### src/rtl/pc_pkg.sv
// pc_pkg: definitions shared by the program counter, the fetch unit and the
// return-address stack.
//   ADDR_W    : program-counter / address width in bits
//   addr_t    : address type (logic [ADDR_W-1:0])
//   RAS_DEPTH : default number of return-address stack entries
package pc_pkg;

  localparam int ADDR_W    = 16;
  localparam int RAS_DEPTH = 8;

  typedef logic [ADDR_W-1:0] addr_t;

endpackage

### src/rtl/ras_regfile.sv
// ras_regfile: DEPTH x WIDTH register array for the return-address stack.
// It has one synchronous write port and one combinational read port. The
// storage is not reset because stack contents are don't-care until pushed.
// Ports:
//   clk   in  clock, write on rising edge
//   we    in  write enable
//   waddr in  write index
//   wdata in  write data
//   raddr in  read index
//   rdata out entry at raddr (combinational)
module ras_regfile #(
  parameter int  WIDTH = 16,
  parameter int  DEPTH = 8,
  localparam int AW    = $clog2(DEPTH)
) (
  input  logic             clk,
  input  logic             we,
  input  logic [AW-1:0]    waddr,
  input  logic [WIDTH-1:0] wdata,
  input  logic [AW-1:0]    raddr,
  output logic [WIDTH-1:0] rdata
);

  logic [WIDTH-1:0] mem [DEPTH];

  always_ff @(posedge clk) begin
    if (we) begin
      mem[waddr] <= wdata;
    end
  end

  // DEPTH is a power of two, so every raddr value selects a real entry.
  assign rdata = mem[raddr];

endmodule

### src/rtl/return_addr_stack.sv
// return_addr_stack: hardware return-address stack beside the program counter.
// A call pushes PC+1. A return pops, and tos_addr feeds the PC parallel-load
// input in the same cycle.
// Configuration macro: RSTACK_WRAP_EN. When it is defined, a push while full
// overwrites the oldest entry in circular order. Otherwise that push is
// rejected. Either way, overflow is set.
// Ports:
//   clk, rst   clock; synchronous active-high reset
//   push       call: store push_addr on top
//   pop        return: drop top entry (push+pop together replaces top)
//   push_addr  return address to save
//   clr_err    clear sticky flags (a new error in the same cycle wins)
//   tos_addr   top-of-stack value, 0 when empty
//   tos_valid  stack non-empty
//   full       count == DEPTH
//   count      number of valid entries
//   overflow   sticky: push attempted while full
//   underflow  sticky: pop attempted while empty
module return_addr_stack
  import pc_pkg::*;
#(
  parameter int  WIDTH = ADDR_W,
  parameter int  DEPTH = RAS_DEPTH,
  localparam int PTR_W = $clog2(DEPTH),
  localparam int CNT_W = $clog2(DEPTH + 1)
) (
  input  logic             clk,
  input  logic             rst,
  input  logic             push,
  input  logic             pop,
  input  logic [WIDTH-1:0] push_addr,
  input  logic             clr_err,
  output logic [WIDTH-1:0] tos_addr,
  output logic             tos_valid,
  output logic             full,
  output logic [CNT_W-1:0] count,
  output logic             overflow,
  output logic             underflow
);

  logic [PTR_W-1:0] ptr_q, ptr_d;
  logic [CNT_W-1:0] count_q, count_d;
  logic             overflow_q, overflow_d;
  logic             underflow_q, underflow_d;

  logic             is_empty;
  logic             is_full;
  logic             ovf_evt;
  logic             unf_evt;
  logic             wr_en;
  logic [PTR_W-1:0] wr_addr;
  logic [PTR_W-1:0] top_idx;
  logic [WIDTH-1:0] rd_data;

  assign is_empty = (count_q == '0);
  assign is_full  = (count_q == CNT_W'(DEPTH));
  // ptr points at the next free slot, so the top entry sits just below it.
  assign top_idx  = ptr_q - PTR_W'(1);

  always_comb begin
    ptr_d   = ptr_q;
    count_d = count_q;
    wr_en   = 1'b0;
    wr_addr = ptr_q;
    ovf_evt = 1'b0;
    unf_evt = 1'b0;

    if (push && pop && !is_empty) begin
      // Replace the top entry. Depth is unchanged.
      wr_en   = 1'b1;
      wr_addr = top_idx;
    end else if (push) begin
      // This branch also covers push+pop on an empty stack, which acts as a
      // plain push and does not raise underflow.
      if (!is_full) begin
        wr_en   = 1'b1;
        ptr_d   = ptr_q + PTR_W'(1);
        count_d = count_q + CNT_W'(1);
      end else begin
        ovf_evt = 1'b1;
`ifdef RSTACK_WRAP_EN
        // When full, ptr equals the oldest slot. Overwrite it and advance.
        wr_en   = 1'b1;
        ptr_d   = ptr_q + PTR_W'(1);
`else
        wr_en   = 1'b0;
`endif
      end
    end else if (pop) begin
      if (!is_empty) begin
        ptr_d   = top_idx;
        count_d = count_q - CNT_W'(1);
      end else begin
        unf_evt = 1'b1;
      end
    end

    // Set wins over clear.
    overflow_d  = (overflow_q  & ~clr_err) | ovf_evt;
    underflow_d = (underflow_q & ~clr_err) | unf_evt;
  end

  always_ff @(posedge clk) begin
    if (rst) begin
      ptr_q       <= '0;
      count_q     <= '0;
      overflow_q  <= 1'b0;
      underflow_q <= 1'b0;
    end else begin
      ptr_q       <= ptr_d;
      count_q     <= count_d;
      overflow_q  <= overflow_d;
      underflow_q <= underflow_d;
    end
  end

  ras_regfile #(
    .WIDTH(WIDTH),
    .DEPTH(DEPTH)
  ) u_regfile (
    .clk  (clk),
    .we   (wr_en & ~rst),
    .waddr(wr_addr),
    .wdata(push_addr),
    .raddr(top_idx),
    .rdata(rd_data)
  );

  assign tos_addr  = is_empty ? '0 : rd_data;
  assign tos_valid = ~is_empty;
  assign full      = is_full;
  assign count     = count_q;
  assign overflow  = overflow_q;
  assign underflow = underflow_q;

endmodule
### config.mk
export PLATFORM = ihp-sg13g2
export DESIGN_NAME = return_addr_stack
export DESIGN_NICKNAME = d
export VERILOG_FILES = /design/src/rtl/pc_pkg.sv /design/src/rtl/ras_regfile.sv /design/src/rtl/return_addr_stack.sv
export SDC_FILE = /design/constraint.sdc
export NUM_CORES = 1
export LEC_CHECK = 0
export BUFFER_PORTS_ARGS = -buffer_cell sg13g2_buf_2
export CORE_MARGIN = 20
export CORE_UTILIZATION = 50
export DETAILED_ROUTE_END_ITERATION = 6
export PLACE_DENSITY = 0.67
export SLEW_MARGIN = 25
export SYNTH_ARGS = -nofsm -noshare
export SYNTH_HDL_FRONTEND = slang
export SYNTH_SLANG_ARGS = --single-unit
export TNS_END_PERCENT = 20
### constraint.sdc
create_clock -name clk -period 3.3 [get_ports clk]
set_clock_uncertainty 0.2 [all_clocks]
set_input_delay 0.33 -clock clk [delete_from_list [all_inputs] [get_ports clk]]
set_output_delay 0.33 -clock clk [all_outputs]
set_load 0.01 [all_outputs]
### ihp-sg13g2_excerpts/config.mk
# From ihp-sg13g2/config.mk (excerpt)
# A value set with ?= is a default, which the design's own settings replace.
export DONT_USE_CELLS += \
sg13g2_lgcp_1 \
sg13g2_sighold \
sg13g2_slgcp_1 \
sg13g2_dfrbp_2
export IO_PLACER_V ?= Metal2
export IO_PLACER_H ?= Metal3
export CORE_MARGIN ?= 17.5
export PLACE_DENSITY ?= 0.65
export MIN_ROUTING_LAYER    ?= Metal2
export MAX_ROUTING_LAYER    ?= Metal5
### ihp-sg13g2_excerpts/tech.lef
# From ihp-sg13g2/lef/sg13g2_tech.lef (excerpt)
LAYER Metal2
  TYPE ROUTING ;
  DIRECTION VERTICAL ;
  PITCH 0.48 ;
  WIDTH 0.20 ;
END Metal2
LAYER Metal3
  TYPE ROUTING ;
  DIRECTION HORIZONTAL ;
  PITCH 0.42 ;
  WIDTH 0.20 ;
END Metal3
LAYER Metal4
  TYPE ROUTING ;
  DIRECTION VERTICAL ;
  PITCH 0.48 ;
  WIDTH 0.20 ;
END Metal4
LAYER Metal5
  TYPE ROUTING ;
  DIRECTION HORIZONTAL ;
  PITCH 0.42 ;
  WIDTH 0.20 ;
END Metal5
# From ihp-sg13g2/lef/sg13g2_stdcell.lef (excerpt)
SITE CoreSite
  CLASS CORE ;
  SIZE 0.48 BY 3.78 ;
END CoreSite
### ihp-sg13g2_excerpts/setRC.tcl
# From ihp-sg13g2/setRC.tcl (excerpt)
# Resistance in kohm and capacitance in pF, per um of wire. Final timing uses extracted values instead.
set_layer_rc -layer Metal2 -resistance 2.53519E-03 -capacitance 1.69121E-04
set_layer_rc -layer Metal3 -resistance 1.54329E-03 -capacitance 1.82832E-04
set_layer_rc -layer Metal4 -resistance 6.31424E-04 -capacitance 1.66454E-04
set_layer_rc -layer Metal5 -resistance 6.84051E-04 -capacitance 8.57431E-05
set_wire_rc -signal -resistance 2.07259E-03 -capacitance 1.73072E-04
set_wire_rc -clock -resistance 2.48603E-03 -capacitance 1.44812E-04
### ihp-sg13g2_excerpts/cells.lib
/* Parts of the Liberty data used for synthesis and timing (excerpt, values as in the source).
   Cells: for some kinds of gate, the type with the most instances after synthesis (run 1). It also
   covers part of the worst setup path after synthesis (run 1). Delay tables are given for some arcs
   of that path, cut to the rows and columns near its slews and loads. Of an arc's conditions, only
   those that set its delay on the path are kept. The other tables are samples, cut to their first
   index points. Other cells, attributes and tables are omitted. */
/* ihp-sg13g2/lib/sg13g2_stdcell_typ_1p20V_25C.lib */
library (sg13g2_stdcell_typ_1p20V_25C) {
  delay_model : table_lookup;
  capacitive_load_unit (1,pf);
  leakage_power_unit : "1pW";
  time_unit : "1ns";
  voltage_unit : "1V";
  nom_temperature : 25;
  nom_voltage : 1.2;
  operating_conditions (sg13g2_stdcell_typ_1p20V_25C) {
    process : 1;
    temperature : 25;
    voltage : 1.2;
  }
  power_lut_template (POWER_7x7ds1) {
    variable_1 : input_transition_time;
    variable_2 : total_output_net_capacitance;
  }
  lu_table_template (TIMING_DELAY_7x7ds1) {
    variable_1 : input_net_transition;
    variable_2 : total_output_net_capacitance;
  }
  power_lut_template (passive_POWER_7x1ds1) {
    variable_1 : input_transition_time;
  }
  cell (sg13g2_a21oi_1) {
    area : 9.072;
    cell_leakage_power : 114.477;
    pin (Y) {
      direction : "output";
      function : "!((A1*A2)+B1)";
      max_capacitance : 0.3;
    }
    pin (A1) {
      direction : "input";
      capacitance : 0.00301392;
    }
    pin (A2) {
      direction : "input";
      capacitance : 0.00304949;
    }
    pin (B1) {
      direction : "input";
      capacitance : 0.00287829;
    }
  }
  cell (sg13g2_a221oi_1) {
    area : 14.5152;
    pin (Y) {
      direction : "output";
      function : "!((A1*A2)+(B1*B2)+C1)";
      max_capacitance : 0.3;
      timing () {
        related_pin : "B1";
        timing_sense : negative_unate;
        timing_type : combinational;
        when : "(A1 * !A2 * B2 * !C1)";
        cell_rise (TIMING_DELAY_7x7ds1) {
          index_1 ("0.0186, 0.0966");
          index_2 ("0.001, 0.0234");
          values ( \
            "0.0954356, 0.296232", \
            "0.122105, 0.32595" \
          );
        }
      }
    }
    pin (A1) {
      direction : "input";
      capacitance : 0.00296655;
    }
    pin (A2) {
      direction : "input";
      capacitance : 0.00300247;
    }
    pin (B1) {
      direction : "input";
      capacitance : 0.00292453;
    }
    pin (B2) {
      direction : "input";
      capacitance : 0.00302059;
    }
    pin (C1) {
      direction : "input";
      capacitance : 0.0028559;
    }
  }
  cell (sg13g2_and4_1) {
    area : 14.5152;
    pin (X) {
      direction : "output";
      function : "(A*B*C*D)";
      max_capacitance : 0.3;
      timing () {
        related_pin : "D";
        timing_sense : positive_unate;
        timing_type : combinational;
        cell_rise (TIMING_DELAY_7x7ds1) {
          index_1 ("0.174, 0.3294, 0.6408");
          index_2 ("0.001, 0.0234");
          values ( \
            "0.188147, 0.272422", \
            "0.219707, 0.306693", \
            "0.266848, 0.358678" \
          );
        }
      }
    }
    pin (A) {
      direction : "input";
      capacitance : 0.00236977;
    }
    pin (B) {
      direction : "input";
      capacitance : 0.00249579;
    }
    pin (C) {
      direction : "input";
      capacitance : 0.00249119;
    }
    pin (D) {
      direction : "input";
      capacitance : 0.00249915;
    }
  }
  cell (sg13g2_buf_8) {
    area : 23.5872;
    pin (X) {
      direction : "output";
      function : "A";
      max_capacitance : 2.4;
      timing () {
        related_pin : "A";
        timing_sense : positive_unate;
        timing_type : combinational;
        cell_rise (TIMING_DELAY_7x7ds1) {
          index_1 ("0.0186, 0.0966, 0.174");
          index_2 ("0.001, 0.1872");
          values ( \
            "0.0558704, 0.128711", \
            "0.0936785, 0.167695", \
            "0.118276, 0.194256" \
          );
        }
      }
    }
    pin (A) {
      direction : "input";
      capacitance : 0.00856578;
    }
  }
  cell (sg13g2_dfrbpq_1) {
    area : 48.9888;
    cell_leakage_power : 510.516;
    pin (Q) {
      direction : "output";
      function : "IQ";
      max_capacitance : 0.3;
      timing () {
        related_pin : "CLK";
        timing_sense : non_unate;
        timing_type : rising_edge;
        cell_fall (TIMING_DELAY_7x7ds1) {
          index_1 ("0.0186, 0.0966");
          index_2 ("0.001, 0.0234, 0.039");
          values ( \
            "0.154285, 0.209118, 0.243731", \
            "0.191894, 0.246853, 0.281603" \
          );
        }
      }
    }
    pin (CLK) {
      direction : "input";
      capacitance : 0.00276968;
      internal_power () {
        rise_power (passive_POWER_7x1ds1) {
          index_1 ("0.0186, 0.0966");
          values ( \
            "0.0110468, 0.0106605" \
          );
        }
      }
    }
    pin (D) {
      direction : "input";
      capacitance : 0.00141962;
    }
    pin (RESET_B) {
      direction : "input";
      capacitance : 0.00508666;
    }
    ff (IQ,IQN) {
      clear : "RESET_B'";
      clocked_on : "CLK";
      next_state : "D";
    }
  }
  cell (sg13g2_inv_1) {
    area : 5.4432;
    cell_leakage_power : 63.0032;
    pin (Y) {
      direction : "output";
      function : "!(A)";
      max_capacitance : 0.3;
    }
    pin (A) {
      direction : "input";
      capacitance : 0.00286745;
    }
  }
  cell (sg13g2_mux2_1) {
    area : 18.144;
    cell_leakage_power : 246.339;
    pin (X) {
      direction : "output";
      function : "(!S*A0)+(S*A1)";
      max_capacitance : 0.3;
      internal_power () {
        related_pin : "S";
        rise_power (POWER_7x7ds1) {
          index_1 ("0.0186, 0.0966");
          index_2 ("0.001, 0.0234");
          values ( \
            "0.00907677, 0.00945737", \
            "0.00898543, 0.00934673" \
          );
        }
      }
    }
    pin (A0) {
      direction : "input";
      capacitance : 0.00278055;
    }
    pin (A1) {
      direction : "input";
      capacitance : 0.00288461;
    }
    pin (S) {
      direction : "input";
      capacitance : 0.00505031;
    }
  }
  cell (sg13g2_nand2_1) {
    area : 7.2576;
    cell_leakage_power : 81.2456;
    pin (Y) {
      direction : "output";
      function : "!(A*B)";
      max_capacitance : 0.3;
    }
    pin (A) {
      direction : "input";
      capacitance : 0.00288593;
    }
    pin (B) {
      direction : "input";
      capacitance : 0.00297812;
    }
  }
  cell (sg13g2_nand2b_2) {
    area : 14.5152;
    pin (Y) {
      direction : "output";
      function : "!(!A_N*B)";
      max_capacitance : 0.6;
      timing () {
        related_pin : "A_N";
        timing_sense : positive_unate;
        timing_type : combinational;
        cell_fall (TIMING_DELAY_7x7ds1) {
          index_1 ("0.0186, 0.0966");
          index_2 ("0.001, 0.0468");
          values ( \
            "0.0842136, 0.188233", \
            "0.122387, 0.226631" \
          );
        }
      }
    }
    pin (A_N) {
      direction : "input";
      capacitance : 0.00219968;
    }
    pin (B) {
      direction : "input";
      capacitance : 0.00561566;
    }
  }
  cell (sg13g2_or3_1) {
    area : 12.7008;
    pin (X) {
      direction : "output";
      function : "(A+B+C)";
      max_capacitance : 0.3;
      timing () {
        related_pin : "A";
        timing_sense : positive_unate;
        timing_type : combinational;
        cell_fall (TIMING_DELAY_7x7ds1) {
          index_1 ("0.0186, 0.0966");
          index_2 ("0.001, 0.0234, 0.039");
          values ( \
            "0.132965, 0.207909, 0.245782", \
            "0.159973, 0.235072, 0.273302" \
          );
        }
      }
    }
    pin (A) {
      direction : "input";
      capacitance : 0.00259423;
    }
    pin (B) {
      direction : "input";
      capacitance : 0.00252763;
    }
    pin (C) {
      direction : "input";
      capacitance : 0.00240308;
    }
  }
}
# The excerpt's cells in the synthesized netlist (run 1)
[synth_cell_usage]
columns = ["lib_cell", "n", "area_um2"]
rows = [
  ["dfrbpq_1", 137, 6711.5],
  ["mux2_1", 126, 2286.1],
  ["nand2_1", 34, 246.8],
  ["inv_1", 33, 179.6],
  ["a21oi_1", 32, 290.3],
  ["a221oi_1", 14, 203.2],
  ["buf_8", 10, 235.9],
  ["or3_1", 3, 38.1],
  ["and4_1", 1, 14.5],
  ["nand2b_2", 1, 14.5],
  ["types not in the excerpt (21)", 196, 2203.4],
  ["all cells", 587, 12423.9],
]

# Cell delays on the worst setup path before layout (run 1)
# No wires, ideal clock.
[synth_path_start]
kind = "register to register"
launch_clk_at_ns = 0.0000
[synth_path_arcs]
columns = ["lib_cell", "arc", "edge_in_out", "input_slew_ns", "load_cap_pF", "cell_delay_ns"]
rows = [
  ["dfrbpq_1", "CLK->Q", "rise->fall", 0.0000, 0.0184, 0.1879],
  ["buf_8", "A->X", "fall->fall", 0.0644, 0.0206, 0.0918],
  ["or3_1", "A->X", "fall->fall", 0.0248, 0.0036, 0.1436],
  ["buf_4", "A->X", "fall->fall", 0.0360, 0.0157, 0.0810],
  ["nand2b_2", "A_N->Y", "fall->fall", 0.0277, 0.0058, 0.0996],
  ["a221oi_1", "B1->Y", "fall->rise", 0.0412, 0.0118, 0.2001],
  ["and4_1", "D->X", "rise->rise", 0.2144, 0.0087, 0.2256],
  ["buf_8", "A->X", "rise->rise", 0.0627, 0.0479, 0.0957],
  ["buf_16", "A->X", "rise->rise", 0.0388, 0.0510, 0.0756],
  ["mux2_1", "S->X", "rise->fall", 0.0275, 0.0014, 0.1437],
]
[synth_capture]
t_arrival_ns = 1.3448
t_required_ns = 2.9783
slack_ns = 1.6334

==> impl_metrics.yaml, run 1 <==
worst_setup_path:
  reg2regPathDepth: 7
  reg2reg_to: "u_regfile.mem[5][9]"
  start_kind: "flip-flop"
  reg2reg_slack_ns: 0.98
  crit_arrival_ns: 1.99
  crit_start: "ptr_q[1]"
  crit_path_end_kind: "output pin"
  crit_required_ns: 2.77
  critPathMaxFanout: 8
  reg2reg_from: "count[3]"
  crit_type: "flip-flop to output pin"
timing:
  worst-slew-pin-transition_ns: 0.457
  hold_viol: 0
  tns_ns: 0
  fin_crit_ns: 2.52
  rsz0062_at_grt: "no"
  max-slew-margin-rel_pct: 81.8
  setup_slack_ns: 0.785
  slew_viol_final: 0
  setup_viol: 0
  fin_crit_sh_pct: 76.2
  fmax_mhz: 398
  drv_fanout: 1
clock_tree:
  cts_tree: "built"
  postCtsSetupRepairBufs: 0
  cts.sinks: 137
  path_clk_slew_ns: 0.02
  cts_root_buffer: "buf_8"
  cts_buffer_depth: 3
  clk_latency_ns: 0.37
  cts_made_buffers: 49
  htreeDepth: 5
placement:
  place_area_um2: 13300
  pre_cts_ws_ns: 0.993
  place_hpwl_um: 15700
  gp_congestion: 0.487
  io_buffers: 44
  placedCellCount: 753
power_and_ir_drop:
  combPwrFrac_pct: 17.0
  power_density_nw_per_um2: 430
  p_sw_share_pct: 20.2
  ir_worst_vdd_mv: 5.95
  pwr-share-seq_pct: 51.2
  clock_power_share_pct: 31.8
  internal-power_mw: 5.15
  p_switching_mw: 1.30
  p_leak_nw: 656
run_status:
  status: "complete, but fails checks"
  violations: "max-fanout violations"
yosys:
  synth_simple_gate_area_share_pct: 8.05
  synth_area_um2: 12400
  synthCells: 587
  yosysWarningCount: 1
  synth_ff_type: "dfrbpq_1"
  netlist-cell-type-count: 31
  ys_seq_area_share_pct: 54.0
  yosysMostFrequentCell: "dfrbpq_1"
  ys_ff_latch: 137
  synth_area_leaders: "dfrbpq_1, mux2_1, a22oi_1"
  ys_top_cells_by_count: "dfrbpq_1, mux2_1, nand2_1"
  avgSynthCellArea_um2: 21.2
  muxShareOfSynthArea_pct: 21.2
  yosysTopAreaCellShare_pct: 54.0
  synth-compound-area-share_pct: 7.86
  synth_comb_area_leader: "multiplexers"
  yosysTopAreaCell: "dfrbpq_1"
  yosys.area_share.xor_xnor_pct: 0.701
floorplan:
  die_w_um: 198
  core_area_um2: 23800
  start_util_pct: 52.2
  die_y_um: 198
  nWellTaps: 0
  num_rows: 40
  dieArea_um2: 39100
  ios: 45
global_routing:
  grt_pass1_wl_um: 33600
  overflow: 0
  grt_pass1_vias: 4990
  antenna_found_initial: 0
  grt_use_total_pct: 7.56
  grt_max_degree: 17
routing:
  routed_via_density: 5.69
  drt_iter0_markers: 246
  wirelength_um: 21800
  drt-pass1-iter-count: 4
  avgRoutedWirePerCell_um: 26.7
  antenna_left: 0
  vias: 4651
  remaining_drc_errors: 0
finish:
  final_nets: 831
  final_cells: 817
  area_delta_synth_final_pct: 20.7
  drive_above_1_share_pct: 12.5
  antenna_cells: 0
  final_area_um2: 15000
worst_hold_path:
  holdPathEnd: "u_regfile.mem[7][2]"
  hold_depth: 2
  min-delay-start: "push_addr[2]"
  holdCritPathClass: "input pin to flip-flop"
flow_run:
  cap_viol_max_count: 0
==> cells in the final DEF, fill, tap and decap left out, drive strengths merged <==
master / instances
a221oi: 14
nor4: 2
o21ai: 16
dlygate4sd3: 6
buf: 143
nor2: 14
tiehi: 137
inv: 42
or3: 3
mux2: 132
and2: 2
a21oi: 32
nand3: 6
and4: 1
and3: 2
a21o: 1
dfrbpq: 137
a22oi: 30
xor2: 1
mux4: 6
nor2b: 30
nor3: 1
nand2b: 20
xnor2: 5
nand2: 34
==> critical path, cell delays in order, from the launching register on <==
cell and delay, ns:
dfrbpq_1 0.25, buf_1 0.20, buf_1 0.20, buf_1 0.16, buf_1 0.17, a21oi_1 0.11, a22oi_1 0.10, nand2_1 0.07
a221oi_1 0.21, buf_2 0.14
==> state kept, by name, indices dropped and copies added, names as in the netlist <==
name           count
ptr_q              3
overflow           1
u_regfile.mem    128
underflow          1
count              4
==> worst max-delay path by stage <==
stage                           end  slack, ns  depth (start not counted)
2_1_floorplan  u_regfile.mem[4][10]       1.63                          9
3_3_place_gp    u_regfile.mem[5][8]       1.06                          7
3_5_place_dp    u_regfile.mem[5][9]       0.99                          7
4_1_cts                 tos_addr[7]       0.76                          9
5_1_grt                 tos_addr[7]       0.61                          9
6_report                tos_addr[7]       0.78                          9
==> final cells by class <==
cell class,count,area [um^2]
tie cells,137,994
multi-input cells,352,4700
repair buffers,100,862
fillers,1147,8810
clock buffers,49,1500
clock inverters,9,49.0
flip-flops and latches,137,6710
inverters,33,180
==> layer usage <==
| layer | vias to the layer above | track usage (%) | part of all wire, % | routed length (um) |
|---|---|---|---|---|
| Metal1 | 2457 | - | - | - |
| Metal2 | 2125 | 18.0 | 52 | 11300 |
| Metal3 | 69 | 12.8 | 46 | 10000 |
| Metal4 | 0 | 0.0796 | 2.0 | 444 |
| Metal5 | - | 0 | 0 | 0 |
==> power by group through the flow <==
stage	Sequential (mW)	Combinational, mW	Clock, mW
6_report	3.30	1.10	2.05
5_1_grt	3.35	1.21	2.14
4_1_cts	3.31	1.10	2.07
3_5_place_dp	3.33	1.08	0
3_3_place_gp	3.31	1.07	0
2_1_floorplan	3.24	0.885	0
==> per-stage QoR <==
stage | hold slack (ns) | power [mW] | utilization, %
floorplan | 0.0967 | 4.13 | -
global placement | 0.106 | 4.37 | 56.1
detailed placement | 0.108 | 4.41 | 56.1
CTS | 0.00443 | 6.48 | 63.0
global route | 0.00878 | 6.70 | 63.0
finish | 0.0205 | 6.45 | 63.0
==> kinds of logic after synthesis <==
kind of cell,Yosys count
and+or+nand+nor,115
other,1
xor gates and xnor gates,6
buffers and inverters,97
DFF,137
muxes,138
AOI/OAI and AO/OA,93
==> timing repair <==
action,in CTS,in global routing
endpoints found under the hold margin,23,0
resized for setup,0,0
hold buffers,6,0
Note: power is estimated with default switching activity, not from simulation.
==> run 2: changes to the inputs <==
==> constraint.sdc (replaced) <==
create_clock -name clk -period 2.5 [get_ports clk]
set_clock_uncertainty 0.2 [all_clocks]
set_input_delay 0.25 -clock clk [delete_from_list [all_inputs] [get_ports clk]]
set_output_delay 0.25 -clock clk [all_outputs]
set_load 0.01 [all_outputs]
==> impl_metrics.yaml, run 2 (synthesis results as in run 1) <==
run_status:
  status: "complete, but fails checks"
  violations: "max-fanout violations"
global_routing:
  grt_max_degree: 17
  grt_pass1_vias: 5198
  grt_use_total_pct: 7.67
  overflow: 0
  grt_pass1_wl_um: 34300
  antenna_found_initial: 0
worst_setup_path:
  crit_arrival_ns: 1.73
  crit_required_ns: 2.05
  max_stage_delay_ns: 0.30
  crit_type: "flip-flop to output pin"
  path_cells: "buf_1 -> buf_1 -> a21oi_1 -> a22oi_1 -> nand2_1 -> a221oi_1 -> buf_2"
  critPathMaxFanout: 8
  crit_path_end_kind: "output pin"
  start_kind: "flip-flop"
  cpMaxStageDelayCell: "dfrbpq_1"
  crit_top_cell: "buf_1"
placement:
  gp_congestion: 0.484
  place_area_um2: 13400
  pre_cts_ws_ns: 0.395
  place_hpwl_um: 15900
  io_buffers: 44
timing:
  drv_fanout: 1
  rsz0062_at_grt: "no"
  fmax_mhz: 460
  fin_crit_sh_pct: 87.0
  worst-slew-pin-transition_ns: 0.472
  fin_crit_ns: 2.18
  hold_viol: 0
  setup_slack_ns: 0.324
  slew_viol_final: 0
  setup_viol: 0
  whs_ns: 0.113
  tns_ns: 0
  max-slew-margin-rel_pct: 81.2
finish:
  n_fill_cell: 1115
  regMostFlops: "u_regfile.mem"
  layout_common_cells: "dfrbpq_1, tiehi, mux2_1"
  area_delta_synth_final_pct: 23.0
  antenna_cells: 0
  utilization_pct: 64.2
  final_area_um2: 15300
  seq_area_um2: 6710
  drive_above_1_share_pct: 12.4
  multi_input_area_um2: 4700
  largest_reg_flops: 128
  final_nets: 850
power_and_ir_drop:
  internal-power_mw: 6.81
  ir_worst_vdd_mv: 13.8
  p_switching_mw: 1.71
  power_density_nw_per_um2: 558
  combPwrFrac_pct: 17.0
  pwr-share-seq_pct: 51.3
  p_sw_share_pct: 20.1
  clock_power_share_pct: 31.8
  p_leak_nw: 648
clock_tree:
  cts.sinks: 137
  cts_tree: "built"
  cts_root_buffer: "buf_8"
  cts_buffer_depth: 3
  htreeDepth: 5
  clk_latency_ns: 0.36
  path_clk_slew_ns: 0.02
  cts_made_buffers: 49
floorplan:
  die_y_um: 198
  num_rows: 40
  die_w_um: 198
  dieArea_um2: 39100
  start_util_pct: 52.2
  ios: 45
  core_area_um2: 23800
  nWellTaps: 0
flow_run:
  cap_viol_max_count: 0
routing:
  routed_via_density: 5.77
  avgRoutedWirePerCell_um: 26.1
  drt_iter0_markers: 244
  vias: 4822
  wirelength_um: 21800
  remaining_drc_errors: 0
  drt-pass1-iter-count: 4
  antenna_left: 0
worst_hold_path:
  holdCritPathClass: "flip-flop to flip-flop"
[run 2: layer usage]
metal | up-vias | wire length (um) | global-route usage (%)
Metal3 | 113 | 9950 | 12.7
Metal1 | 2506 | - | -
Metal4 | 2 | 808 | 0.0796
Metal2 | 2201 | 11000 | 18.6
Metal5 | - | 7 | 0
[run 2: area by class of cell]
| class | instances | share of cell area, % |
|---|---|---|
| Inverter | 33 | 1.18 |
| Tie cell | 137 | 6.51 |
| Sequential cell | 137 | 43.9 |
| Clock inverter | 9 | 0.321 |
| Multi-Input combinational cell | 352 | 30.7 |
| Clock buffer | 49 | 9.84 |
| Timing Repair Buffer | 119 | 7.49 |
[run 2: path summary, 6_finish.rpt]
check	slack, ns	cells after the start	end	startpoint
worst max-delay path	0.32	7	tos_addr[5]	ptr_q[1]
worst min-delay path	0.11	1	u_regfile.mem[3][14]	u_regfile.mem[3][14]
worst min register to register	0.11	1	u_regfile.mem[3][14]	u_regfile.mem[3][14]
worst max register to register	0.39	6	u_regfile.mem[4][1]	count[2]
[run 2: power by group through the flow]
stage,clock [mW],sequential [mW],combinational (mW)
final,2.71,4.37,1.45
after global routing,2.84,4.43,1.60
after CTS,2.73,4.38,1.46
after detailed placement,0,4.40,1.42
after global placement,0,4.38,1.39
after floorplan,0,4.28,1.17
[run 2: critical path, delay by kind of cell, from the launching register on]
family                 cells  cell delay, ns
AND/OR/NAND/NOR            1            0.08
AO/OA/AOI/OAI              3            0.42
buffers and inverters      3            0.56
flip-flops                 1            0.30
[run 2: metrics by stage]
stage	total power, mW	instances
6_report	8.52	836
5_1_grt	8.87	836
4_1_cts	8.57	836
3_5_place_dp	5.82	757
3_3_place_gp	5.77	757
2_1_floorplan	5.45	723
[run 2: timing repair]
| item | 4_1_cts | 5_1_grt |
|---|---|---|
| setup buffers | 0 | 0 |
| hold endpoints to repair | 136 | 0 |
| hold buffers | 21 | 0 |
| endpoints found under the setup margin | 0 | 0 |
| gates resized for setup | 0 | 0 |
==> run 3: changes to the inputs <==
--- a/config.mk
+++ b/config.mk
@@ -10,6 +10,7 @@
 export CORE_UTILIZATION = 50
 export DETAILED_ROUTE_END_ITERATION = 6
 export PLACE_DENSITY = 0.67
+export RECOVER_POWER = 25
 export SLEW_MARGIN = 25
 export SYNTH_ARGS = -nofsm -noshare
 export SYNTH_HDL_FRONTEND = slang
==> impl_metrics.yaml, run 3 (synthesis results as in run 1) <==
clock_tree:
  path_clk_slew_ns: 0.02
  cts_tree: "built"
  htreeDepth: 5
  cts.sinks: 137
  cts_made_buffers: 49
  clk_latency_ns: 0.36
  cts_root_buffer: "buf_8"
  cts_buffer_depth: 3
  postCtsSetupRepairBufs: 0
global_routing:
  grt_pass1_vias: 5198
  grt_pass1_wl_um: 34300
  gr-usage-metal3_pct: 12.7
  grt-busiest-layer: "Metal2"
  grt_util_metal2_pct: 18.6
  antenna_found_initial: 0
  grt_use_total_pct: 7.67
  metal4_usage_pct: 0.0796
  grt_max_degree: 17
  overflow: 0
worst_setup_path:
  path_buf_inv: 2
  crit_start: "count[3]"
  reg2regPathDepth: 7
  crit_arrival_ns: 2.28
  start_kind: "flip-flop"
  critPathMaxFanout: 8
  worstSetupEndpoint: "u_regfile.mem[3][9]"
  reg2reg_slack_ns: 0.26
  max_stage_delay_ns: 0.44
  cpMaxStageDelayCell: "nor4_2"
  crit_required_ns: 2.55
  crit_cells: 7
  reg2reg_from: "count[3]"
  reg2reg_to: "u_regfile.mem[3][9]"
  crit_path_end_kind: "flip-flop"
  critPathTopFamily: "simple AND/OR/NAND/NOR gates"
  path_cells: "nor4_2 -> o21ai_1 -> mux2_1 -> nor2_1 -> buf_1 -> buf_1 -> mux2_1"
  crit_type: "flip-flop to flip-flop"
routing:
  drt-pass1-iter-count: 4
  routed_via_density: 5.76
  metal4WireLength_um: 812
  drt-metal2-wl_um: 11000
  remaining_drc_errors: 0
  vias: 4814
  drt_iter0_markers: 243
  avgRoutedWirePerCell_um: 26.0
  wirelength_um: 21800
  antenna_left: 0
  wl_metal3_um: 9910
timing:
  tns_ns: 0
  fin_crit_ns: 2.24
  slew_viol_final: 0
  hold_viol: 0
  rsz0062_at_grt: "no"
  worst-slew-pin-transition_ns: 0.468
  fmax_mhz: 447
  drv_fanout: 1
  fin_crit_sh_pct: 89.4
  setup_viol: 0
  max-slew-margin-rel_pct: 81.3
placement:
  gp_congestion: 0.484
  io_buffers: 44
  place_hpwl_um: 15900
floorplan:
  ios: 45
  start_util_pct: 52.2
  num_rows: 40
  die_w_um: 198
  core_area_um2: 23800
  nWellTaps: 0
  dieArea_um2: 39100
  die_y_um: 198
flow_run:
  cap_viol_max_count: 0
finish:
  largest_reg_flops: 128
  area_delta_synth_final_pct: 22.8
  regMostFlops: "u_regfile.mem"
  final_nets: 850
  drive_above_1_share_pct: 11.4
  antenna_cells: 0
  utilization_pct: 64.1
  layout_common_cells: "dfrbpq_1, tiehi, mux2_1"
power_and_ir_drop:
  ir_worst_vdd_mv: 13.8
  power.total_mw: 8.52
  power_density_nw_per_um2: 558
  p_leak_nw: 649
run_status:
  status: "complete, but fails checks"
  violations: "max-fanout violations"
worst_hold_path:
  holdCritPathClass: "flip-flop to flip-flop"
run 3: changes by cell type in the layout (fill, tap and decap cells not counted):
cell,change
buf_2,-8
buf_4,-1
buf_1,+9
run 3: cell type report:
type / instances / area (um^2)
fill: 1115 / 8540
sequential: 137 / 6710
multi-input combinational: 352 / 4700
clock buffer: 49 / 1500
timing repair buffer: 119 / 1120
tie: 137 / 994
inverter: 33 / 180
clock inverter: 9 / 49.0
run 3: how the worst min path moves through the flow:
stage,start,endpoint,slack (ns),cells after the start
CTS,u_regfile.mem[3][14],u_regfile.mem[3][14],0.12,1
global route,u_regfile.mem[7][6],u_regfile.mem[7][6],0.12,1
floorplan,u_regfile.mem[3][10],u_regfile.mem[3][10],0.1,1
global placement,u_regfile.mem[3][3],u_regfile.mem[3][3],0.11,1
detailed placement,u_regfile.mem[0][13],u_regfile.mem[0][13],0.11,1
finish,u_regfile.mem[3][14],u_regfile.mem[3][14],0.11,1
run 3: stage by stage:
stage	area, um^2	setup WS [ns]	hold slack (ns)	instances
6_report	15300	0.265	0.112	836
5_1_grt	15300	0.0832	0.122	836
4_1_cts	15300	0.240	0.117	836
3_5_place_dp	13400	0.395	0.108	757
3_3_place_gp	13400	0.402	0.106	757
2_1_floorplan	13400	0.833	0.0967	723
run 3: layer usage:
| layer | up-vias | part of all wire [%] |
|---|---|---|
| Metal5 | - | 0.032 |
| Metal2 | 2186 | 51 |
| Metal3 | 119 | 46 |
| Metal4 | 2 | 3.7 |
| Metal1 | 2507 | - |
run 3: what timing repair did:
item	4_1_cts	5_1_grt
resized for setup	0	0
hold buffers	21	0
hold endpoints to repair	136	0
setup endpoints to repair	0	0
run 3: where the power goes:
part	internal (mW)	total (mW)	switching, mW
Sequential	4.09	4.37	0.283
Clock	1.90	2.71	0.803
Combinational	0.817	1.44	0.625
